`src/rtl/video_pkg.sv`:
```
// Shared video types, default 720p timing, saturating add and colour-bar table.
package video_pkg;
  typedef logic [23:0] pixel_t;
  typedef logic [10:0] h_count_t;
  typedef logic [9:0]  v_count_t;

  localparam int H_ACTIVE_720P = 1280;
  localparam int H_FP_720P     = 110;
  localparam int H_SYNC_720P   = 40;
  localparam int H_BP_720P     = 220;
  localparam int V_ACTIVE_720P = 720;
  localparam int V_FP_720P     = 5;
  localparam int V_SYNC_720P   = 5;
  localparam int V_BP_720P     = 20;

  // white, yellow, cyan, green, magenta, red, blue, black
  localparam pixel_t COLOR_BARS [8] = '{
    24'hFFFFFF, 24'hFFFF00, 24'h00FFFF, 24'h00FF00,
    24'hFF00FF, 24'hFF0000, 24'h0000FF, 24'h000000
  };

  function automatic logic [7:0] sat_add8(input logic [7:0] a, input logic [7:0] b);
    logic [8:0] s;
    s = {1'b0, a} + {1'b0, b};
    return s[8] ? 8'hFF : s[7:0];
  endfunction
endpackage

```
`src/rtl/video_timing_gen.sv`:
```
// Raster h/v counters with sync/active decode and the frame-boundary strobe.
module video_timing_gen
  import video_pkg::*;
#(
  parameter int H_ACTIVE = H_ACTIVE_720P,
  parameter int H_FP     = H_FP_720P,
  parameter int H_SYNC   = H_SYNC_720P,
  parameter int H_BP     = H_BP_720P,
  parameter int V_ACTIVE = V_ACTIVE_720P,
  parameter int V_FP     = V_FP_720P,
  parameter int V_SYNC   = V_SYNC_720P,
  parameter int V_BP     = V_BP_720P
) (
  input  logic     clk,
  input  logic     rst,
  output h_count_t h,
  output v_count_t v,
  output logic     fb,
  output logic     active,
  output logic     hs,
  output logic     vs
);
  localparam h_count_t H_LAST   = h_count_t'(H_ACTIVE + H_FP + H_SYNC + H_BP - 1);
  localparam v_count_t V_LAST   = v_count_t'(V_ACTIVE + V_FP + V_SYNC + V_BP - 1);
  localparam h_count_t H_ACT    = h_count_t'(H_ACTIVE);
  localparam v_count_t V_ACT    = v_count_t'(V_ACTIVE);
  localparam h_count_t HS_START = h_count_t'(H_ACTIVE + H_FP);
  localparam h_count_t HS_END   = h_count_t'(H_ACTIVE + H_FP + H_SYNC);
  localparam v_count_t VS_START = v_count_t'(V_ACTIVE + V_FP);
  localparam v_count_t VS_END   = v_count_t'(V_ACTIVE + V_FP + V_SYNC);

  always_ff @(posedge clk or posedge rst) begin
    if (rst) begin
      h <= '0;
      v <= '0;
    end else if (h == H_LAST) begin
      h <= '0;
      v <= (v == V_LAST) ? '0 : v + v_count_t'(1);
    end else begin
      h <= h + h_count_t'(1);
    end
  end

  assign fb     = (h == H_LAST) && (v == V_LAST);
  assign active = (h < H_ACT) && (v < V_ACT);
  assign hs     = (h >= HS_START) && (h < HS_END);
  assign vs     = (v >= VS_START) && (v < VS_END);
endmodule

```
`src/rtl/video_base_source.sv`:
```
// Base video source: raster timing plus background/flash pixel, one registered beat.
// Optional colour-bar test pattern enabled by VIDEO_BASE_SOURCE_PATTERN_EN.
module video_base_source
  import video_pkg::*;
#(
  parameter int H_ACTIVE   = H_ACTIVE_720P,
  parameter int H_FP       = H_FP_720P,
  parameter int H_SYNC     = H_SYNC_720P,
  parameter int H_BP       = H_BP_720P,
  parameter int V_ACTIVE   = V_ACTIVE_720P,
  parameter int V_FP       = V_FP_720P,
  parameter int V_SYNC     = V_SYNC_720P,
  parameter int V_BP       = V_BP_720P,
  parameter int DECAY_STEP = 8
) (
  input  logic        clk,
  input  logic        rst,
  input  logic [23:0] bg_color,
  input  logic        hit,
  input  logic        pattern_sel,
  output logic [10:0] h_count_to_mux,
  output logic [9:0]  v_count_to_mux,
  output logic        active_draw_to_mux,
  output logic [23:0] pixel_to_mux,
  output logic        h_sync,
  output logic        v_sync,
  output logic        new_frame,
  output logic [5:0]  frame_count
);
  localparam logic [7:0] DECAY8 = 8'(DECAY_STEP);

  h_count_t   h;
  v_count_t   v;
  logic       fb, active, hs, vs;
  logic [7:0] flash_level, decayed;
  logic       hit_pending;
  pixel_t     bg_lat, pix_flash, pix_next;
  logic [5:0] fc;

  video_timing_gen #(
    .H_ACTIVE(H_ACTIVE), .H_FP(H_FP), .H_SYNC(H_SYNC), .H_BP(H_BP),
    .V_ACTIVE(V_ACTIVE), .V_FP(V_FP), .V_SYNC(V_SYNC), .V_BP(V_BP)
  ) u_timing (
    .clk(clk), .rst(rst), .h(h), .v(v), .fb(fb),
    .active(active), .hs(hs), .vs(vs)
  );

  assign decayed = (flash_level > DECAY8) ? flash_level - DECAY8 : 8'h00;

  // Frame-latched state only moves at FB, so a frame never tears.
  always_ff @(posedge clk or posedge rst) begin
    if (rst) begin
      flash_level <= '0;
      hit_pending <= 1'b0;
      bg_lat      <= '0;
      fc          <= '0;
    end else if (fb) begin
      flash_level <= (hit_pending || hit) ? 8'hFF : decayed;
      hit_pending <= 1'b0;
      bg_lat      <= bg_color;
      fc          <= fc + 6'd1;
    end else if (hit) begin
      hit_pending <= 1'b1;
    end
  end

  for (genvar c = 0; c < 3; c++) begin : g_ch
    assign pix_flash[c*8 +: 8] = sat_add8(bg_lat[c*8 +: 8], flash_level);
  end

`ifdef VIDEO_BASE_SOURCE_PATTERN_EN
  localparam h_count_t BAR_W = h_count_t'(H_ACTIVE / 8);
  logic       pat_lat;
  logic [2:0] bar_idx;

  always_ff @(posedge clk or posedge rst) begin
    if (rst)     pat_lat <= 1'b0;
    else if (fb) pat_lat <= pattern_sel;
  end

  assign bar_idx  = 3'(h / BAR_W);
  assign pix_next = pat_lat ? COLOR_BARS[bar_idx] : pix_flash;
`else
  logic unused_pattern_sel;
  assign unused_pattern_sel = pattern_sel;
  assign pix_next           = pix_flash;
`endif

  always_ff @(posedge clk or posedge rst) begin
    if (rst) begin
      h_count_to_mux     <= '0;
      v_count_to_mux     <= '0;
      active_draw_to_mux <= 1'b0;
      pixel_to_mux       <= '0;
      h_sync             <= 1'b0;
      v_sync             <= 1'b0;
      new_frame          <= 1'b0;
      frame_count        <= '0;
    end else begin
      h_count_to_mux     <= h;
      v_count_to_mux     <= v;
      active_draw_to_mux <= active;
      pixel_to_mux       <= active ? pix_next : '0;
      h_sync             <= hs;
      v_sync             <= vs;
      new_frame          <= (h == '0) && (v == '0);
      frame_count        <= fc;
    end
  end
endmodule

```
`config.mk`:
```
export PLATFORM = ihp-sg13g2
export DESIGN_NAME = video_base_source
export DESIGN_NICKNAME = d
export VERILOG_FILES = /design/src/rtl/video_pkg.sv /design/src/rtl/video_timing_gen.sv /design/src/rtl/video_base_source.sv
export SDC_FILE = /design/constraint.sdc
export NUM_CORES = 1
export LEC_CHECK = 0
export BUFFER_PORTS_ARGS = -buffer_cell sg13g2_buf_2
export CORE_MARGIN = 24
export CORE_UTILIZATION = 51
export DETAILED_ROUTE_END_ITERATION = 8
export PLACE_DENSITY = 0.75
export SLEW_MARGIN = 0
export SYNTH_ARGS = -nofsm -noshare
export SYNTH_HDL_FRONTEND = slang
export SYNTH_SLANG_ARGS = --single-unit
```
`constraint.sdc`:
```
create_clock -name clk -period 3.3 [get_ports clk]
set_input_delay 0.99 -clock clk [delete_from_list [all_inputs] [get_ports clk]]
set_output_delay 0.99 -clock clk [all_outputs]
set_load 0.02 [all_outputs]
```
==> results of run 1 <==
[where the power goes]
group,switching (W),internal (W),total [W]
registers,0.00000000000000000000674,0.00178,0.00178
logic,0.0000208,0.0000111,0.0000319
clock network,0.000421,0.000731,0.00115
[cell type report]
class	count	area share (%)
inverter	15	0.749
multi-input combinational	313	30.3
timing repair buffer	124	9.62
clock buffer	49	7.85
clock inverter	15	0.749
sequential	113	50.8
[cells in the mapped netlist, types with 4 or more instances]
cell | instances | share of area, %
or2_1 | 10 | 0.98
a21oi_1 | 38 | 3.7
nand2_1 | 35 | 2.8
nand2b_1 | 4 | 0.39
o21ai_1 | 33 | 3.2
and2_1 | 6 | 0.59
nor4_1 | 8 | 0.94
buf_1 | 32 | 2.5
nor2b_1 | 5 | 0.49
and4_1 | 5 | 0.79
nor2_1 | 40 | 3.1
dfrbpq_1 | 113 | 60
mux2_1 | 21 | 4.1
a22oi_1 | 4 | 0.47
xor2_1 | 10 | 1.6
inv_1 | 15 | 0.89
nand4_1 | 12 | 1.4
xnor2_1 | 38 | 6.0
nand3_1 | 17 | 1.7
nor3_1 | 13 | 1.3
[state kept, by name (all words and copies together), names as in the netlist]
signal	count
bg_lat	24
pixel_to_mux	24
h_count_to_mux	11
u_timing.h	11
u_timing.v	10
v_count_to_mux	10
fc	6
flash_level	6
frame_count	6
active_draw_to_mux	1
h_sync	1
hit_pending	1
new_frame	1
v_sync	1
[routing by layer]
metal / share of wire (%) / track usage (%) / vias up
Metal2: 56 / 18.7 / 1733
Metal5: 0 / 0 / -
Metal3: 40 / 9.68 / 97
Metal4: 3.1 / 0.0804 / 0
Metal1: - / - / 2009
[worst paths after layout]
path	start	end	slack, ps	depth (start not counted)
min reg2reg	fc[5]	frame_count[5]	230	0
max	u_timing.h[1]	bg_lat[17]	950	8
min in group asynchronous	rst	v_count_to_mux[6]	880	2
max reg2reg	u_timing.h[1]	bg_lat[17]	950	8
min	fc[5]	frame_count[5]	230	0
max in group asynchronous	rst	pixel_to_mux[17]	1710	5
[worst max-delay path, delay by kind of cell, from the launching register on]
family                 cells  cell delay [ps]
AND/OR/NAND/NOR            4             1150
buffers and inverters      3              650
flip-flops                 1              230
multiplexers               1              210
[kinds of logic after synthesis]
family                 Yosys count  synth area share (%)
AND/OR/NAND/NOR                167                  16.3
flip-flops                     113                  60.0
AO/OA/AOI/OAI                   77                  7.77
buffers and inverters           52                  4.21
XOR/XNOR                        48                  7.55
multiplexers                    21                  4.13
[stage by stage]
stage | instances | hold slack, ps | cell area (um^2) | setup WS (ps)
floorplan | 478 | 191 | 9220 | 163
global placement | 565 | 209 | 9960 | 1030
detailed placement | 565 | 211 | 9960 | 911
CTS | 629 | 233 | 10900 | 911
global route | 629 | 230 | 10900 | 756
finish | 629 | 225 | 10900 | 953
==> reports/results.ini, run 1 <==
[timing]
drv_fanout = 1
finalCritPeriodShare_pct = 71.1
slew_viol_final = 0
setup_viol_count_final = 0
final_hold_viol_count = 0
finClkSkew_ps = 9.41
worst_pin_slew_ps = 425
max_freq_ghz = 0.426
finalCriticalPeriod_ps = 2350
slew-limit-headroom_pct = 83.1
rsz0062_at_grt = no
fin_setup_tns_ps = 0

[global_route]
grt_pass1_vias = 3903
grt_start_max_net_pins = 17
grtUsageTotal_pct = 6.84
grt-ovfl-total = 0
grt_pass1_wl_mm = 26.5
grt_antenna_before_repair = 0

[floorplan]
die_area_um2 = 33300
start_util_pct = 53.4
fp.coreArea_um2 = 17300
row_count = 34
tap-cell-count = 0
die_x_um = 182
io_pins = 83
die_h_um = 182

[finish]
final_cell_mix = dfrbpq_1, buf_2, buf_1
multi_input_area_um2 = 3300
antenna-diode-count = 0
mostFrequentLayoutCell = dfrbpq_1
fin_nets = 644
syn2layout_area_growth_pct = 18.2
fill_cells = 834
fin_util_pct = 63.1
drive_gt1_share_pct = 21.1
regArea_um2 = 5540

[pwr]
power_w = 0.00297
ir_worst_vdd_mv = 4.06
p_leak_nw = 471
power.density_nw_per_um2 = 272

[logic_synthesis]
netlist_area_um2 = 9220
syn_nets = 506
yosysSeqAreaShare_pct = 60.0
ys_warn_count = 1
syn-mean-instance-area_um2 = 19.3
ys_types = 29
ys_ff_latch = 113
synthFlopType = dfrbpq_1
synthCells = 478

[route]
metal3_length_mm = 6.74
drtIter0Drc = 313
metal4_length_um = 518
wl_metal2_mm = 9.42
viasPerCell = 6.10
wl_mm = 16.7
wl_per_cell_um = 26.5
dr.pass1.iters = 4
vias = 3839
drc = 0
ant_nets = 0

[clocking]
ctsHtreeMaxLevel = 5
cts_setup_buffers = 0
cts.sinks = 113
cts_tree = built
cts_root_buf = buf_4
clkTransAtPathRegs_ps = 30
cts.repair.resized = 0
clock_path_buffers = 3
cts_hold_buffers = 0
cts_buffers = 49
clk_latency_ps = 420

[run_status]
run_status = finished with violations
violations = max-fanout violations

[setup_path]
worstSetupPathType = flip-flop to flip-flop
worstPathMaxFanout = 8
path_common_cell = buf_1
cpMaxStageDelayCell = nor4_2
slowest_delay_ps = 360
crit_required_ps = 3600
endpoint_kind = flip-flop
worstPathArrival_ps = 2650
crit_chain = or4_1, nor4_2, nand4_1, nor3_2, buf_1, buf_2, buf_1, mux2_1
cp-start-kind = flip-flop

[worst_hold_path]
hold_path.class = flip-flop to flip-flop

[placed_design]
place_hpwl_mm = 11.9
io_buffers = 81
gp_congestion = 0.532

[flow_run]
drv_cap = 0

Power figures use the tool's default switching activity.
==> run 2, diff against run 1 <==
--- a/config.mk
+++ b/config.mk
@@ -7,9 +7,9 @@
 export LEC_CHECK = 0
 export BUFFER_PORTS_ARGS = -buffer_cell sg13g2_buf_2
 export CORE_MARGIN = 24
-export CORE_UTILIZATION = 51
+export CORE_UTILIZATION = 55
 export DETAILED_ROUTE_END_ITERATION = 8
-export PLACE_DENSITY = 0.75
+export PLACE_DENSITY = 0.77
 export SLEW_MARGIN = 0
 export SYNTH_ARGS = -nofsm -noshare
 export SYNTH_HDL_FRONTEND = slang
==> constraint.sdc (replaced) <==
create_clock -name clk -period 2.2 [get_ports clk]
set_input_delay 0.66 -clock clk [delete_from_list [all_inputs] [get_ports clk]]
set_output_delay 0.66 -clock clk [all_outputs]
set_load 0.02 [all_outputs]
==> run 2 against run 1 <==
  * Sequential cell count did not move
  * Largest power group unchanged
  * Clock-buffer cell count did not move
  * Combinational power rose by 56%
  * Worst hold slack got worse by 16 ps
  * Total power rose by 50%
  * Largest cell class unchanged
  * Non-clock buffer count rose by 3
  * Clock power rose by 50%
  * Sequential share of layout area fell by 0.14 points
  * The run still ends with max-fanout violations unresolved
  * Register-to-register slack got worse by 640 ps
==> reports/results.ini, run 2 (same netlist as run 1, synthesis figures left out) <==
[pwr]
power.density_nw_per_um2 = 407
ir_worst_vdd_mv = 7.29
p_leak_nw = 397

[route]
drc = 0
wl_per_cell_um = 25.9
wl_mm = 16.4
vias = 3820
wl_metal2_mm = 8.88
metal4_length_um = 565
drtIter0Drc = 210
metal3_length_mm = 6.91
viasPerCell = 6.04
ant_nets = 0
dr.pass1.iters = 4

[setup_path]
worstPathMaxFanout = 8
r2r-end = fc[3]
reg2reg_from = u_timing.h[1]
path_buf_inv = 1
slowest_delay_ps = 300
endpoint_kind = flip-flop
crit_chain = or4_1, nor4_2, nand4_1, nor3_2, buf_2, and4_1, xor2_1
cpMaxStageDelayCell = nor3_2
worst-path-stages = 7
worstPathArrival_ps = 2190
worstSetupPathType = flip-flop to flip-flop
r2r_cells = 7
crit_required_ps = 2500
regToRegSetupSlack_ps = 310
critical-path-top-delay-family = simple AND/OR/NAND/NOR gates
cp-start-kind = flip-flop

[floorplan]
fp.coreArea_um2 = 16100
die_h_um = 177
die_x_um = 177
die_area_um2 = 31500
row_count = 33
io_pins = 83
tap-cell-count = 0
start_util_pct = 57.3

[run_status]
run_status = finished with violations
violations = max-fanout violations

[finish]
final_cell_mix = dfrbpq_1, buf_2, buf_1
reg_top3 = bg_lat (24), pixel_to_mux (24)
fin_nets = 647
antenna-diode-count = 0
mostFrequentLayoutCell = dfrbpq_1
syn2layout_area_growth_pct = 18.5
drive_gt1_share_pct = 21.7

[timing]
worst_pin_slew_ps = 425
slew-limit-headroom_pct = 83.0
max_freq_ghz = 0.529
slew_viol_final = 0
fin_hold_ws_ps = 209
finClkSkew_ps = 18.9
finalCriticalPeriod_ps = 1890
setup_viol_count_final = 0
final_hold_viol_count = 0
rsz0062_at_grt = no
finalCritPeriodShare_pct = 85.9
drv_fanout = 1
fin_setup_tns_ps = 0

[global_route]
grt_pass1_wl_mm = 25.8
grt_antenna_before_repair = 0
grt-ovfl-total = 0
grt_start_max_net_pins = 17
grtUsageTotal_pct = 7.17
grt_pass1_vias = 3917

[flow_run]
drv_cap = 0

[clocking]
clkTransAtPathRegs_ps = 30
cts.sinks = 113
cts_hold_buffers = 0
clock_path_buffers = 3
clk_latency_ps = 430
cts_root_buf = buf_4
ctsHtreeMaxLevel = 5
cts_tree = built
cts.repair.resized = 0
cts_setup_buffers = 0
cts_buffers = 49

[worst_hold_path]
hold_path.class = flip-flop to flip-flop
min_to = v_count_to_mux[2]
min_path_cells = 0
worstHoldStart = u_timing.v[2]

[placed_design]
place_hpwl_mm = 12.1
io_buffers = 81
gp_congestion = 0.521

==> run 2: metrics by stage <==
stage / power [W] / utilization, % / setup slack, ps / cells / instance area (um^2)
3_5_place_dp: 0.00275 / 62.0 / 346 / 568 / 9990
4_1_cts: 0.00447 / 67.9 / 318 / 632 / 10900
3_3_place_gp: 0.00275 / 62.0 / 406 / 568 / 9990
5_1_grt: 0.00459 / 67.9 / 150 / 632 / 10900
2_1_floorplan: 0.00272 / - / 342 / 478 / 9220
6_report: 0.00444 / 67.9 / 311 / 632 / 10900
==> run 2: final cells by class <==
| cell class | instances | area (um^2) |
|---|---|---|
| flip-flops and latches | 113 | 5540 |
| fillers | 737 | 5170 |
| multi-input cells | 313 | 3300 |
| repair buffers | 127 | 1080 |
| clock buffers | 49 | 856 |
| inverters | 15 | 83.5 |
| clock inverters | 15 | 81.6 |
==> run 2: worst max path at each step <==
stage / start / end
after floorplan: rst / active_draw_to_mux
after global placement: u_timing.h[1] / fc[3]
after detailed placement: u_timing.h[1] / fc[3]
after CTS: u_timing.h[1] / fc[3]
after global routing: u_timing.h[1] / flash_level[4]
final: u_timing.h[1] / fc[3]
==> run 2: per-layer routing <==
metal	part of all wire, %	vias up	GRT usage (%)
Metal3	42	103	10.7
Metal1	-	2017	-
Metal4	3.5	2	0.331
Metal2	54	1698	18.6
Metal5	0.012	-	0
==> run 2: power breakdown <==
group          total (W)  internal [W]              switching (W)
clock            0.00172       0.00110                   0.000626
combinational  0.0000499     0.0000173                  0.0000325
sequential       0.00267       0.00267  0.00000000000000000000919
total            0.00444       0.00379                   0.000658
==> run 3, diff against run 2 <==
--- a/config.mk
+++ b/config.mk
@@ -7,9 +7,10 @@
 export LEC_CHECK = 0
 export BUFFER_PORTS_ARGS = -buffer_cell sg13g2_buf_2
 export CORE_MARGIN = 24
-export CORE_UTILIZATION = 55
+export CORE_UTILIZATION = 30
 export DETAILED_ROUTE_END_ITERATION = 8
-export PLACE_DENSITY = 0.77
+export PLACE_DENSITY = 0.45
+export RECOVER_POWER = 50
 export SLEW_MARGIN = 0
 export SYNTH_ARGS = -nofsm -noshare
 export SYNTH_HDL_FRONTEND = slang
==> run 3 against run 2 <==
  * Die area up 58%
  * Global-route usage is 2.3 points lower
  * The flow still finishes with violations (max-fanout violations)
  * Maximum frequency up 0.96%
  * Highest routed layer is now Metal4
  * Critical endpoint is now flash_level[5]
  * Sequential cell count is the same
==> reports/results.ini, run 3 (same netlist as run 1, synthesis figures left out) <==
[global_route]
grt_pass1_vias = 4038
grt_start_max_net_pins = 17
grtUsageTotal_pct = 4.87
grt_antenna_before_repair = 0
grt-ovfl-total = 0
grt_pass1_wl_mm = 28.1

[setup_path]
cpMaxStageDelayCell = nor4_1
worstSetupPathType = flip-flop to flip-flop
crit_chain = or4_1, nor4_1, buf_1, and4_1, nand3b_1, buf_1, o21ai_1, o21ai_1
endpoint_kind = flip-flop
worstPathMaxFanout = 8
worstPathArrival_ps = 2110
cp-start-kind = flip-flop
slowest_delay_ps = 260
crit_required_ps = 2440

[floorplan]
tap-cell-count = 0
start_util_pct = 30.9
die_x_um = 223
die_h_um = 223
row_count = 45
io_pins = 83
die_area_um2 = 49900
fp.coreArea_um2 = 29800

[pwr]
power.density_nw_per_um2 = 496
switchingPower_w = 0.000869
swShare_pct = 15.2
p_leak_nw = 1220
internal_power_w = 0.00487
p_seq_share_pct = 46.7
pwr-share-clk_pct = 52.4
combPwrFrac_pct = 0.9
ir_worst_vdd_mv = 7.32

[finish]
multi_input_area_um2 = 3290
antenna-diode-count = 0
fin_util_pct = 38.8
stdcell_count = 633
fill_cells = 1836
fin_nets = 648
mostFrequentLayoutCell = dfrbpq_1
syn2layout_area_growth_pct = 25.5
reg_top3 = bg_lat (24), pixel_to_mux (24)
post-route-cell-area_um2 = 11600
final_cell_mix = dfrbpq_1, buf_2, buf_1
drive_gt1_share_pct = 21.0
regArea_um2 = 5540

[timing]
worst_pin_slew_ps = 523
fin_hold_ws_ps = 216
drv_fanout = 1
finalCriticalPeriod_ps = 1870
finalCritPeriodShare_pct = 85.1
slew_viol_final = 0
setup_viol_count_final = 0
final_hold_viol_count = 0
slew-limit-headroom_pct = 79.2
max_freq_ghz = 0.534
finClkSkew_ps = 3.98
rsz0062_at_grt = no
fin_setup_tns_ps = 0

[route]
viasPerCell = 5.96
metal4_length_um = 226
drtIter0Drc = 131
ant_nets = 0
metal3_length_mm = 7.95
dr.pass1.iters = 4
wl_metal2_mm = 9.74
wl_mm = 17.9
vias = 3775
wl_per_cell_um = 28.3
drc = 0

[run_status]
violations = max-fanout violations
run_status = finished with violations

[placed_design]
dp_cells = 569
io_buffers = 81
gp_congestion = 0.502
dpl_cell_area_um2 = 10000
place_hpwl_mm = 13.3

[clocking]
cts_buffers = 49
cts_root_buf = buf_8
cts.repair.resized = 0
ctsHtreeMaxLevel = 5
clock_path_buffers = 3
cts_setup_buffers = 0
clkTransAtPathRegs_ps = 20
cts_hold_buffers = 0
cts.sinks = 113
cts_tree = built
clk_latency_ps = 360

[flow_run]
drv_cap = 0

[worst_hold_path]
hold_path.class = flip-flop to flip-flop

## run 3: critical path: cells and delay by family, from the launching register on
family,cells,cell delay (ps)
simple gates,4,900
buf+inv,2,430
flops,1,230
compound gates,2,190
## run 3: worst paths after layout
check,startpoint,end,slack (ps),depth (start not counted)
min,fc[5],frame_count[5],220,0
max in group asynchronous,rst,bg_lat[15],1000,4
max reg2reg,u_timing.h[1],flash_level[5],330,8
max,u_timing.h[1],flash_level[5],330,8
min in group asynchronous,rst,u_timing.h[9],760,3
min reg2reg,fc[5],frame_count[5],220,0
## run 3: power groups by stage
| stage | combinational, W | clock (W) | sequential (W) |
|---|---|---|---|
| 3_3_place_gp | 0.0000515 | 0 | 0.00270 |
| 5_1_grt | 0.0000561 | 0.00316 | 0.00268 |
| 2_1_floorplan | 0.0000190 | 0 | 0.00270 |
| 3_5_place_dp | 0.0000520 | 0 | 0.00270 |
| 4_1_cts | 0.0000524 | 0.00304 | 0.00268 |
| 6_report | 0.0000496 | 0.00301 | 0.00268 |
## run 3: metrics by stage
stage / setup WS [ps] / total power (W)
detailed placement: 376 / 0.00275
CTS: 372 / 0.00577
floorplan: 342 / 0.00272
global placement: 391 / 0.00275
global route: 133 / 0.00590
finish: 329 / 0.00574
## run 3: per-layer routing
layer | GRT usage (%) | vias up | share of wire [%]
Metal3 | 8.02 | 42 | 44
Metal4 | 0 | 0 | 1.3
Metal1 | - | 2022 | -
Metal2 | 11.8 | 1711 | 54
Metal5 | 0 | - | 0
## run 3: layout make-up
type | count | area share, %
Sequential cell | 113 | 47.8
Clock buffer | 49 | 13.0
Clock inverter | 15 | 0.705
Inverter | 15 | 0.705
Multi-Input combinational cell | 313 | 28.4
Timing Repair Buffer | 128 | 9.37
